$ cat src/rtl/bgpu_pkg.sv
// bgpu_pkg
//   Shared types for the memory-fence controller.
//   Contents:
//     DefaultNumTags - default number of instruction tags per warp
//     fence_state_e  - fence controller state (IDLE, DRAIN, DONE), 2 bits
//   Configuration macro used by importers: BGPU_FENCE_BLOCK_ALL_EN
package bgpu_pkg;

  localparam int unsigned DefaultNumTags = 8;

  typedef enum logic [1:0] {
    IDLE  = 2'd0,
    DRAIN = 2'd1,
    DONE  = 2'd2
  } fence_state_e;

endpackage : bgpu_pkg

$ cat src/rtl/mem_tag_tracker.sv
// mem_tag_tracker
//   Tracks which tags belong to memory instructions still in flight and
//   keeps the snapshot a fence waits on.
//   Ports:
//     clk_i            in   clock
//     rst_ni           in   synchronous active-low reset
//     set_valid_i      in   forwarded memory handshake this cycle
//     set_tag_i        in   tag of that memory instruction
//     clr_valid_i      in   a memory instruction retires this cycle
//     clr_tag_i        in   tag of the retiring instruction
//     snap_take_i      in   fence handshake: load snapshot from the mask
//     snapshot_empty_o out  snapshot value for the next cycle is all zero
module mem_tag_tracker
  import bgpu_pkg::*;
#(
  parameter int unsigned NumTags  = DefaultNumTags,
  parameter int unsigned TagWidth = $clog2(NumTags)
) (
  input  logic                clk_i,
  input  logic                rst_ni,
  input  logic                set_valid_i,
  input  logic [TagWidth-1:0] set_tag_i,
  input  logic                clr_valid_i,
  input  logic [TagWidth-1:0] clr_tag_i,
  input  logic                snap_take_i,
  output logic                snapshot_empty_o
);

  logic [NumTags-1:0] outstanding_reg;
  logic [NumTags-1:0] outstanding_next;
  logic [NumTags-1:0] snapshot_reg;
  logic [NumTags-1:0] snapshot_next;

  genvar gi;
  generate
    for (gi = 0; gi < NumTags; gi++) begin : g_tag
      logic set_hit;
      logic clr_hit;

      assign set_hit = set_valid_i && (set_tag_i == TagWidth'(gi));
      assign clr_hit = clr_valid_i && (clr_tag_i == TagWidth'(gi));

      // A new issue on a tag overrides a retire of the same tag in the
      // same cycle: the new instruction is the one still in flight.
      assign outstanding_next[gi] = set_hit ? 1'b1 :
                                    clr_hit ? 1'b0 : outstanding_reg[gi];

      // The snapshot never gains bits after it is taken; a same-cycle
      // retire is removed from it at capture time.
      assign snapshot_next[gi] = snap_take_i ? (outstanding_reg[gi] && !clr_hit) :
                                 clr_hit     ? 1'b0 : snapshot_reg[gi];
    end
  endgenerate

  always_ff @(posedge clk_i) begin
    if (!rst_ni) begin
      outstanding_reg <= '0;
      snapshot_reg    <= '0;
    end else begin
      outstanding_reg <= outstanding_next;
      snapshot_reg    <= snapshot_next;
    end
  end

  // Looking at the next-cycle value lets the controller reach DONE one
  // cycle after the last waited-on tag retires.
  assign snapshot_empty_o = (snapshot_next == '0);

endmodule : mem_tag_tracker

$ cat src/rtl/mem_fence_ctrl.sv
// mem_fence_ctrl
//   Memory-fence controller between dispatch and the operand collector.
//   Passes dispatch through combinationally, consumes fences, waits for
//   the memory tags outstanding at the fence to retire, then reports the
//   fence completion on the result path.
//   Ports:
//     clk_i, rst_ni                   clock, synchronous active-low reset
//     disp_valid_i / disp_ready_o     handshake with the wait buffer
//     disp_tag_i                      tag of the offered instruction
//     disp_is_mem_i / disp_is_fence_i instruction class
//     disp_valid_o / opc_ready_i      handshake with the operand collector
//     mem_retire_valid_i / _tag_i     memory instruction completion
//     fence_done_valid_o / _ready_i   fence completion to the result bus
//     fence_done_tag_o                tag of the completing fence
//     fence_active_o                  high while a fence is in progress
//   Configuration: define BGPU_FENCE_BLOCK_ALL_EN to block every dispatch
//   while a fence is in progress (full barrier); otherwise only memory
//   instructions and fences are held.
module mem_fence_ctrl
  import bgpu_pkg::*;
#(
  parameter int unsigned NumTags  = DefaultNumTags,
  parameter int unsigned TagWidth = $clog2(NumTags),
  parameter type         tag_t    = logic [TagWidth-1:0]
) (
  input  logic clk_i,
  input  logic rst_ni,
  input  logic disp_valid_i,
  output logic disp_ready_o,
  input  tag_t disp_tag_i,
  input  logic disp_is_mem_i,
  input  logic disp_is_fence_i,
  output logic disp_valid_o,
  input  logic opc_ready_i,
  input  logic mem_retire_valid_i,
  input  tag_t mem_retire_tag_i,
  output logic fence_done_valid_o,
  input  logic fence_done_ready_i,
  output tag_t fence_done_tag_o,
  output logic fence_active_o
);

  fence_state_e state_reg;
  fence_state_e state_next;
  tag_t         fence_tag_reg;
  tag_t         fence_tag_next;

  logic blocked;
  logic fence_fire;
  logic mem_set;
  logic snapshot_empty;

  always_comb begin
    state_next     = state_reg;
    fence_tag_next = fence_tag_reg;
    blocked        = 1'b0;
    fence_fire     = 1'b0;
    disp_valid_o   = 1'b0;
    disp_ready_o   = 1'b0;

    if (state_reg != IDLE) begin
`ifdef BGPU_FENCE_BLOCK_ALL_EN
      blocked = 1'b1;
`else
      blocked = disp_is_mem_i || disp_is_fence_i;
`endif
    end

    if (!rst_ni || blocked) begin
      disp_valid_o = 1'b0;
      disp_ready_o = 1'b0;
    end else if (disp_is_fence_i) begin
      // Fences stop here; the operand collector never sees them.
      disp_ready_o = 1'b1;
      fence_fire   = disp_valid_i;
    end else begin
      disp_valid_o = disp_valid_i;
      disp_ready_o = opc_ready_i;
    end

    unique case (state_reg)
      IDLE: begin
        if (fence_fire) begin
          fence_tag_next = disp_tag_i;
          state_next     = snapshot_empty ? DONE : DRAIN;
        end
      end
      DRAIN: begin
        if (snapshot_empty) state_next = DONE;
      end
      DONE: begin
        if (fence_done_ready_i) state_next = IDLE;
      end
      default: state_next = IDLE;
    endcase
  end

  assign mem_set = disp_valid_o && opc_ready_i && disp_is_mem_i;

  mem_tag_tracker #(
    .NumTags (NumTags),
    .TagWidth(TagWidth)
  ) u_tracker (
    .clk_i           (clk_i),
    .rst_ni          (rst_ni),
    .set_valid_i     (mem_set),
    .set_tag_i       (disp_tag_i),
    .clr_valid_i     (mem_retire_valid_i),
    .clr_tag_i       (mem_retire_tag_i),
    .snap_take_i     (fence_fire),
    .snapshot_empty_o(snapshot_empty)
  );

  always_ff @(posedge clk_i) begin
    if (!rst_ni) begin
      state_reg     <= IDLE;
      fence_tag_reg <= '0;
    end else begin
      state_reg     <= state_next;
      fence_tag_reg <= fence_tag_next;
    end
  end

  // Outputs are forced low while reset is asserted so an interrupted fence
  // never produces a completion.
  assign fence_done_valid_o = rst_ni && (state_reg == DONE);
  assign fence_done_tag_o   = fence_done_valid_o ? fence_tag_reg : '0;
  assign fence_active_o     = rst_ni && (state_reg != IDLE);

endmodule : mem_fence_ctrl

$ cat config.mk
export PLATFORM = ihp-sg13g2
export DESIGN_NAME = mem_fence_ctrl
export DESIGN_NICKNAME = d
export VERILOG_FILES = /design/src/rtl/bgpu_pkg.sv /design/src/rtl/mem_tag_tracker.sv /design/src/rtl/mem_fence_ctrl.sv
export SDC_FILE = /design/constraint.sdc
export NUM_CORES = 1
export LEC_CHECK = 0
export BUFFER_PORTS_ARGS = -buffer_cell sg13g2_buf_2
export CAP_MARGIN = 10
export CORE_MARGIN = 30
export CORE_UTILIZATION = 30
export CTS_BUF_LIST = sg13g2_buf_16
export DETAILED_ROUTE_END_ITERATION = 16
export PLACE_DENSITY_LB_ADDON = 0.25
export SETUP_SLACK_MARGIN = 0.4
export SYNTH_ARGS = -nofsm -noshare
export SYNTH_HDL_FRONTEND = slang
export SYNTH_SLANG_ARGS = --single-unit
$ cat constraint.sdc
create_clock -name clk_i -period 1.67 [get_ports clk_i]
set_input_delay 0.0835 -clock clk_i [delete_from_list [all_inputs] [get_ports clk_i]]
set_output_delay 0.0835 -clock clk_i [all_outputs]
set_load 0.02 [all_outputs]
==> flow_metrics.env, run 1 <==
export IMPL_outcome="completed"
export IMPL_place_hpwl_mm=3.80
export IMPL_powerDensity_nw_per_um2=499
export IMPL_num_io_pins=21
export IMPL_grt_total_usage_pct=3.13
export IMPL_cp_slowest_cell="and4_2"
export IMPL_synth_ff_type="dfrbpq_1"
export IMPL_grt_pass1_vias=1167
export IMPL_fin_skew_ps=1.96
export IMPL_slowest_delay_ps=290
export IMPL_synthDistinctLibCells=26
export IMPL_cp_max_fo=8
export IMPL_avgSynthCellArea_um2=15.0
export IMPL_die_h_um=145
export IMPL_critPathRequiredTime_ps=1690
export IMPL_maxSlewViolCount=0
export IMPL_antenna_left=0
export IMPL_gp_congestion=0.520
export IMPL_worstRegToRegCells=6
export IMPL_reg2reg_from="state_reg[1]$_SDFFE_PN0P_"
export IMPL_clk_pin_slew_worst_paths_ps=20
export IMPL_antenna_found_initial=0
export IMPL_tap_cells=0
export IMPL_io_buffers=20
export IMPL_hold_ws_ps=143
export IMPL_rows=22
export IMPL_finalSetupViolCount=0
export IMPL_synth_seq_cells=21
export IMPL_maxSlewHeadroom_pct=88.5
export IMPL_syn_area_um2=2180
export IMPL_root_buffer="buf_16"
export IMPL_yosys_area_top_type_share_pct=47.3
export IMPL_p_leak_nw=275
export IMPL_final_util_pct=39.1
export IMPL_place_inst=185
export IMPL_rsz0062_at_grt="false"
export IMPL_start_util_pct=31.0
export IMPL_setup_tns_ps=0
export IMPL_syn2layout_area_growth_pct=26.2
export IMPL_synth_area_leaders="dfrbpq_1 (47%), nand2_1 (6.0%), nor2_1 (5.7%)"
export IMPL_drtIter0Drc=36
export IMPL_grt_max_degree=9
export IMPL_start_kind="flop"
export IMPL_endpoint_kind="flop"
export IMPL_peakVddDrop_mv=1.66
export IMPL_cts_buffers=5
export IMPL_max_cap_viol_count=0
export IMPL_regArea_um2=1030
export IMPL_synth_xor_area_share_pct=0
export IMPL_synth_compound_area_share_pct=15.7
export IMPL_hold_path_class="in -> reg"
export IMPL_clock_sinks=21
export IMPL_diodes=0
export IMPL_crit_chain="nor2_2 -> and4_2 -> buf_2 -> or3_1 -> a221oi_1 -> a21o_1"
export IMPL_num_vias=1109
export IMPL_die_w_um=145
export IMPL_grt_pass1_wl_mm=7.45
export IMPL_yosysTopAreaCell="dfrbpq_1"
export IMPL_fillers=472
export IMPL_drive_above_1_share_pct=15.9
export IMPL_crit_type="reg -> reg"
export IMPL_finalHoldViolations=0
export IMPL_drc=0
export IMPL_r2r_end="state_reg[1]$_SDFFE_PN0P_"
export IMPL_endpoint="state_reg[1]$_SDFFE_PN0P_"
export IMPL_dieArea_um2=21100
export IMPL_yosys_warnings=1
export IMPL_routed_wl_mm=4.67
export IMPL_hold_path_depth=3
export IMPL_muxShareOfSynthArea_pct=2.50
export IMPL_clock_path_buffers=2
export IMPL_period_share_pct=72.0
export IMPL_ys_seq_area_share_pct=47.3
export IMPL_nets=208
export IMPL_cts_hold_buf=0
export IMPL_fin_cells=195
export IMPL_crit_start="state_reg[1]$_SDFFE_PN0P_"
export IMPL_r2r_slack_ps=470
export IMPL_fmax_mhz=831
export IMPL_insertion_delay_ps=130
export IMPL_syn_inst=145
export IMPL_crit_arrival_ps=1220
export IMPL_grt_remaining_overflow=0
export IMPL_synth_comb_area_leader="simple AND/OR/NAND/NOR gates"
export IMPL_drv_fanout=0
export IMPL_cts_htree_levels=2
export IMPL_cts_tree="built"
export IMPL_vias_per_cell=5.69
export IMPL_wl_per_cell_um=23.9
export IMPL_post_route_min_period_ps=1200
export IMPL_tightestPinTransition_ps=288
export IMPL_synth_simple_gate_area_share_pct=29.4
export IMPL_multi_input_area_um2=1040
export IMPL_first_pass_iters=4
export IMPL_core_area_um2=7030
-- routing by layer --
layer | wire length, µm | GRT usage (%) | vias up
Metal1 | - | - | 596
Metal2 | 2480 | 7.67 | 498
Metal3 | 2110 | 5.13 | 15
Metal4 | 86 | 0 | 0
Metal5 | 0 | 0 | -
-- cell usage after synthesis, types with 2 or more instances --
cell type / n
dfrbpq_1: 21
nand2_1: 18
nor2_1: 17
a21oi_1: 13
inv_1: 9
o21ai_1: 9
a22oi_1: 8
and2_1: 6
and3_1: 6
nor2b_1: 6
nand3_1: 5
nor3_1: 4
mux2_1: 3
nand4_1: 3
a21o_1: 2
a221oi_1: 2
buf_1: 2
buf_2: 2
nor2b_2: 2
-- cell type report --
cell class | count | share of cell area, %
Clock buffer | 5 | 8.26
Clock inverter | 3 | 0.594
Inverter | 9 | 1.78
Multi-Input combinational cell | 109 | 37.8
Sequential cell | 21 | 37.5
Tie cell | 21 | 5.55
Timing Repair Buffer | 27 | 8.59
-- how the worst min path moves through the flow --
| stage | from | to | slack, ps |
|---|---|---|---|
| after detailed placement | disp_tag_i[2] | fence_tag_reg[2]$_SDFFE_PN0P_ | 290 |
| after floorplan | disp_tag_i[0] | fence_tag_reg[0]$_SDFFE_PN0P_ | 190 |
| final | disp_tag_i[2] | fence_tag_reg[2]$_SDFFE_PN0P_ | 140 |
| after global placement | fence_tag_reg[1]$_SDFFE_PN0P_ | fence_tag_reg[1]$_SDFFE_PN0P_ | 290 |
| after global routing | fence_done_ready_i | state_reg[1]$_SDFFE_PN0P_ | 160 |
| after CTS | disp_tag_i[2] | fence_tag_reg[2]$_SDFFE_PN0P_ | 140 |
-- worst max-delay path: cells and delay by family (launching register included) --
family / cells / cell delay [ps]
AO/OA/AOI/OAI: 2 / 240
buffers and inverters: 1 / 140
flip-flops: 1 / 190
AND/OR/NAND/NOR: 3 / 520
-- cells in the final DEF, fill, tap and decap left out --
master and n:
buf_16 5, nor2_2 1, mux2_1 3, nand2_1 18, nand4_1 3, a21oi_1 13, a21o_1 2, nor4_1 1
inv_1 12, or3_1 1, a22oi_1 8, nor2b_1 6, buf_1 5, dfrbpq_1 21, nor2b_2 2, tiehi 21
and3_1 6, and4_2 1, nor2_1 17, buf_2 22, a221oi_1 2, o21ai_1 9, nand3_1 5, nand3b_1 1
nor3_1 4, and2_1 6
-- metrics by stage --
step | cell area [µm²] | power, W | worst slack (ps)
finish | 2750 | 0.00137 | 467
global route | 2750 | 0.00141 | 412
CTS | 2750 | 0.00138 | 428
detailed placement | 2480 | 0.000767 | 341
global placement | 2480 | 0.000767 | 410
floorplan | 2320 | 0.000737 | 597
-- power breakdown --
| group | internal (W) | switching, W |
|---|---|---|
| clock | 0.000441 | 0.000165 |
| sequential | 0.000688 | 0.00000170 |
| combinational | 0.0000273 | 0.0000477 |
| total | 0.00116 | 0.000214 |
-- cells by family (layout without fill, tap and decap cells) --
group	count (synthesis)	in the layout
AOI/OAI and AO/OA	34	34
buffers and inverters	14	44
other	1	21
and+or+nand+nor	72	72
DFF	21	21
muxes	3	3
-- repair_timing --
action                     4_1_cts  5_1_grt
setup buffers                    2        0
setup endpoints to repair        3        2
gates resized for setup          1        1
pin swaps                        1        0
No activity file was read; power rests on OpenSTA's default activity.
==> inputs of run 2 (changes only) <==
clock period = 1.26 ns   (was 1.67 ns; I/O delays follow)
==> run 2 against run 1 <==
  * Worst hold slack lost 17 ps
  * Maximum frequency is 4.7% higher
  * Routed wire length up 10%
  * Worst setup slack got worse by 360 ps
  * First-iteration DRC count up 110%
  * Combinational power increased by 95%
  * Sequential power up 33%
  * Critical endpoint is now state_reg[0]$_SDFFE_PN0P_
==> flow_metrics.env, run 2 (same netlist as run 1, synthesis figures left out) <==
export IMPL_outcome="completed"
export IMPL_fin_cells=225
export IMPL_multi_input_area_um2=1160
export IMPL_finalHoldViolations=0
export IMPL_metal2Wirelength_mm=2.63
export IMPL_cp_max_fo=6
export IMPL_gp_congestion=0.533
export IMPL_insertion_delay_ps=130
export IMPL_place_hpwl_mm=3.74
export IMPL_peakVddDrop_mv=3.43
export IMPL_slowest_delay_ps=220
export IMPL_core_area_um2=7030
export IMPL_root_buffer="buf_16"
export IMPL_critPathRequiredTime_ps=1260
export IMPL_start_kind="flop"
export IMPL_syn2layout_area_growth_pct=49.0
export IMPL_cts_buffers=5
export IMPL_drive_above_1_share_pct=31.1
export IMPL_period_share_pct=91.2
export IMPL_tap_cells=0
export IMPL_fin_skew_ps=1.74
export IMPL_finalSetupViolCount=0
export IMPL_route_metal3_wl_mm=2.40
export IMPL_first_pass_iters=4
export IMPL_p_leak_nw=256
export IMPL_wl_metal4_um=112
export IMPL_routed_wl_mm=5.14
export IMPL_grt_pass1_vias=1209
export IMPL_post_route_min_period_ps=1150
export IMPL_diodes=0
export IMPL_num_io_pins=21
export IMPL_dieArea_um2=21100
export IMPL_grt_remaining_overflow=0
export IMPL_powerDensity_nw_per_um2=577
export IMPL_cts_htree_levels=2
export IMPL_setup_tns_ps=0
export IMPL_place_inst=189
export IMPL_final_common_cell="buf_2"
export IMPL_fillers=436
export IMPL_maxSlewHeadroom_pct=91.1
export IMPL_num_vias=1245
export IMPL_hold_path_class="in -> reg"
export IMPL_drtIter0Drc=77
export IMPL_crit_arrival_ps=1150
export IMPL_clk_pin_slew_worst_paths_ps=20
export IMPL_top_layer="Metal4"
export IMPL_wl_per_cell_um=22.8
export IMPL_fmax_mhz=870
export IMPL_cts_tree="built"
export IMPL_regArea_um2=1030
export IMPL_final_cell_mix="buf_2 (24), buf_1 (23), tiehi (21), dfrbpq_1 (19), nor2_1 (13)"
export IMPL_start_util_pct=31.0
export IMPL_clock_sinks=21
export IMPL_rsz0062_at_grt="true"
export IMPL_clock_path_buffers=2
export IMPL_drv_fanout=0
export IMPL_cp_slowest_cell="and4_2"
export IMPL_crit_chain="nor2_2 -> and4_2 -> buf_2 -> nand2_2 -> a22oi_1 -> a221oi_1 -> buf_1 -> nor2b_1"
export IMPL_rows=22
export IMPL_drc=0
export IMPL_max_cap_viol_count=0
export IMPL_crit_type="reg -> reg"
export IMPL_endpoint_kind="flop"
export IMPL_maxSlewViolCount=0
export IMPL_die_w_um=145
export IMPL_io_buffers=20
export IMPL_nets=238
export IMPL_tightestPinTransition_ps=224
export IMPL_vias_per_cell=5.53
export IMPL_grt_total_usage_pct=3.24
export IMPL_die_h_um=145
export IMPL_antenna_left=0
export IMPL_grt_pass1_wl_mm=7.76
export IMPL_antenna_found_initial=0
export IMPL_grt_max_degree=9
-- run 2: path summary, 6_finish.rpt --
check	start	endpoint	slack (ps)	cells after the start
max	state_reg[1]$_SDFFE_PN0P_	state_reg[0]$_SDFFE_PN0P_	110	8
min	disp_tag_i[2]	fence_tag_reg[2]$_SDFFE_PN0P_	130	3
max reg2reg	state_reg[1]$_SDFFE_PN0P_	state_reg[0]$_SDFFE_PN0P_	110	8
min reg2reg	fence_tag_reg[2]$_SDFFE_PN0P_	fence_tag_reg[2]$_SDFFE_PN0P_	300	2
-- run 2: timing repair --
action	CTS	global route
hold buffers	0	0
pin swaps	17	15
endpoints found under the setup margin	25	28
resized for setup	17	26
setup buffers	16	12
-- run 2: final cells by class --
| cell class | count | share of cell area (%) |
|---|---|---|
| Multi-Input combinational cell | 109 | 35.6 |
| Sequential cell | 21 | 31.8 |
| Clock inverter | 3 | 0.503 |
| Tie cell | 21 | 4.70 |
| Clock buffer | 5 | 6.99 |
| Inverter | 9 | 1.51 |
| Timing Repair Buffer | 57 | 18.8 |
-- run 2: metal layers --
| layer | GRT usage, % | vias up |
|---|---|---|
| Metal1 | - | 656 |
| Metal2 | 7.62 | 557 |
| Metal3 | 5.54 | 32 |
| Metal4 | 0 | 0 |
| Metal5 | 0 | - |
-- run 2: metrics by stage --
stage	utilization, %	power, W	hold slack [ps]	worst slack [ps]	instance area (µm²)
after floorplan	-	0.000982	168	243	2380
after global placement	36.4	0.00102	256	71.0	2560
after detailed placement	36.4	0.00102	257	18.6	2560
after CTS	42.6	0.00185	111	151	2990
after global routing	46.2	0.00193	127	48.4	3240
final	46.2	0.00187	126	111	3240
-- run 2: where the power goes --
| group | internal [W] | total, W | switching, W |
|---|---|---|---|
| registers | 0.000913 | 0.000915 | 0.00000248 |
| clock network | 0.000585 | 0.000811 | 0.000226 |
| logic | 0.0000669 | 0.000146 | 0.0000787 |
-- run 2: critical path, delay by kind of cell, from the launching register on --
kind / cells / cell delay (ps)
AND/OR/NAND/NOR: 4 / 420
buffers and inverters: 2 / 200
AO/OA/AOI/OAI: 2 / 200
flip-flops: 1 / 190
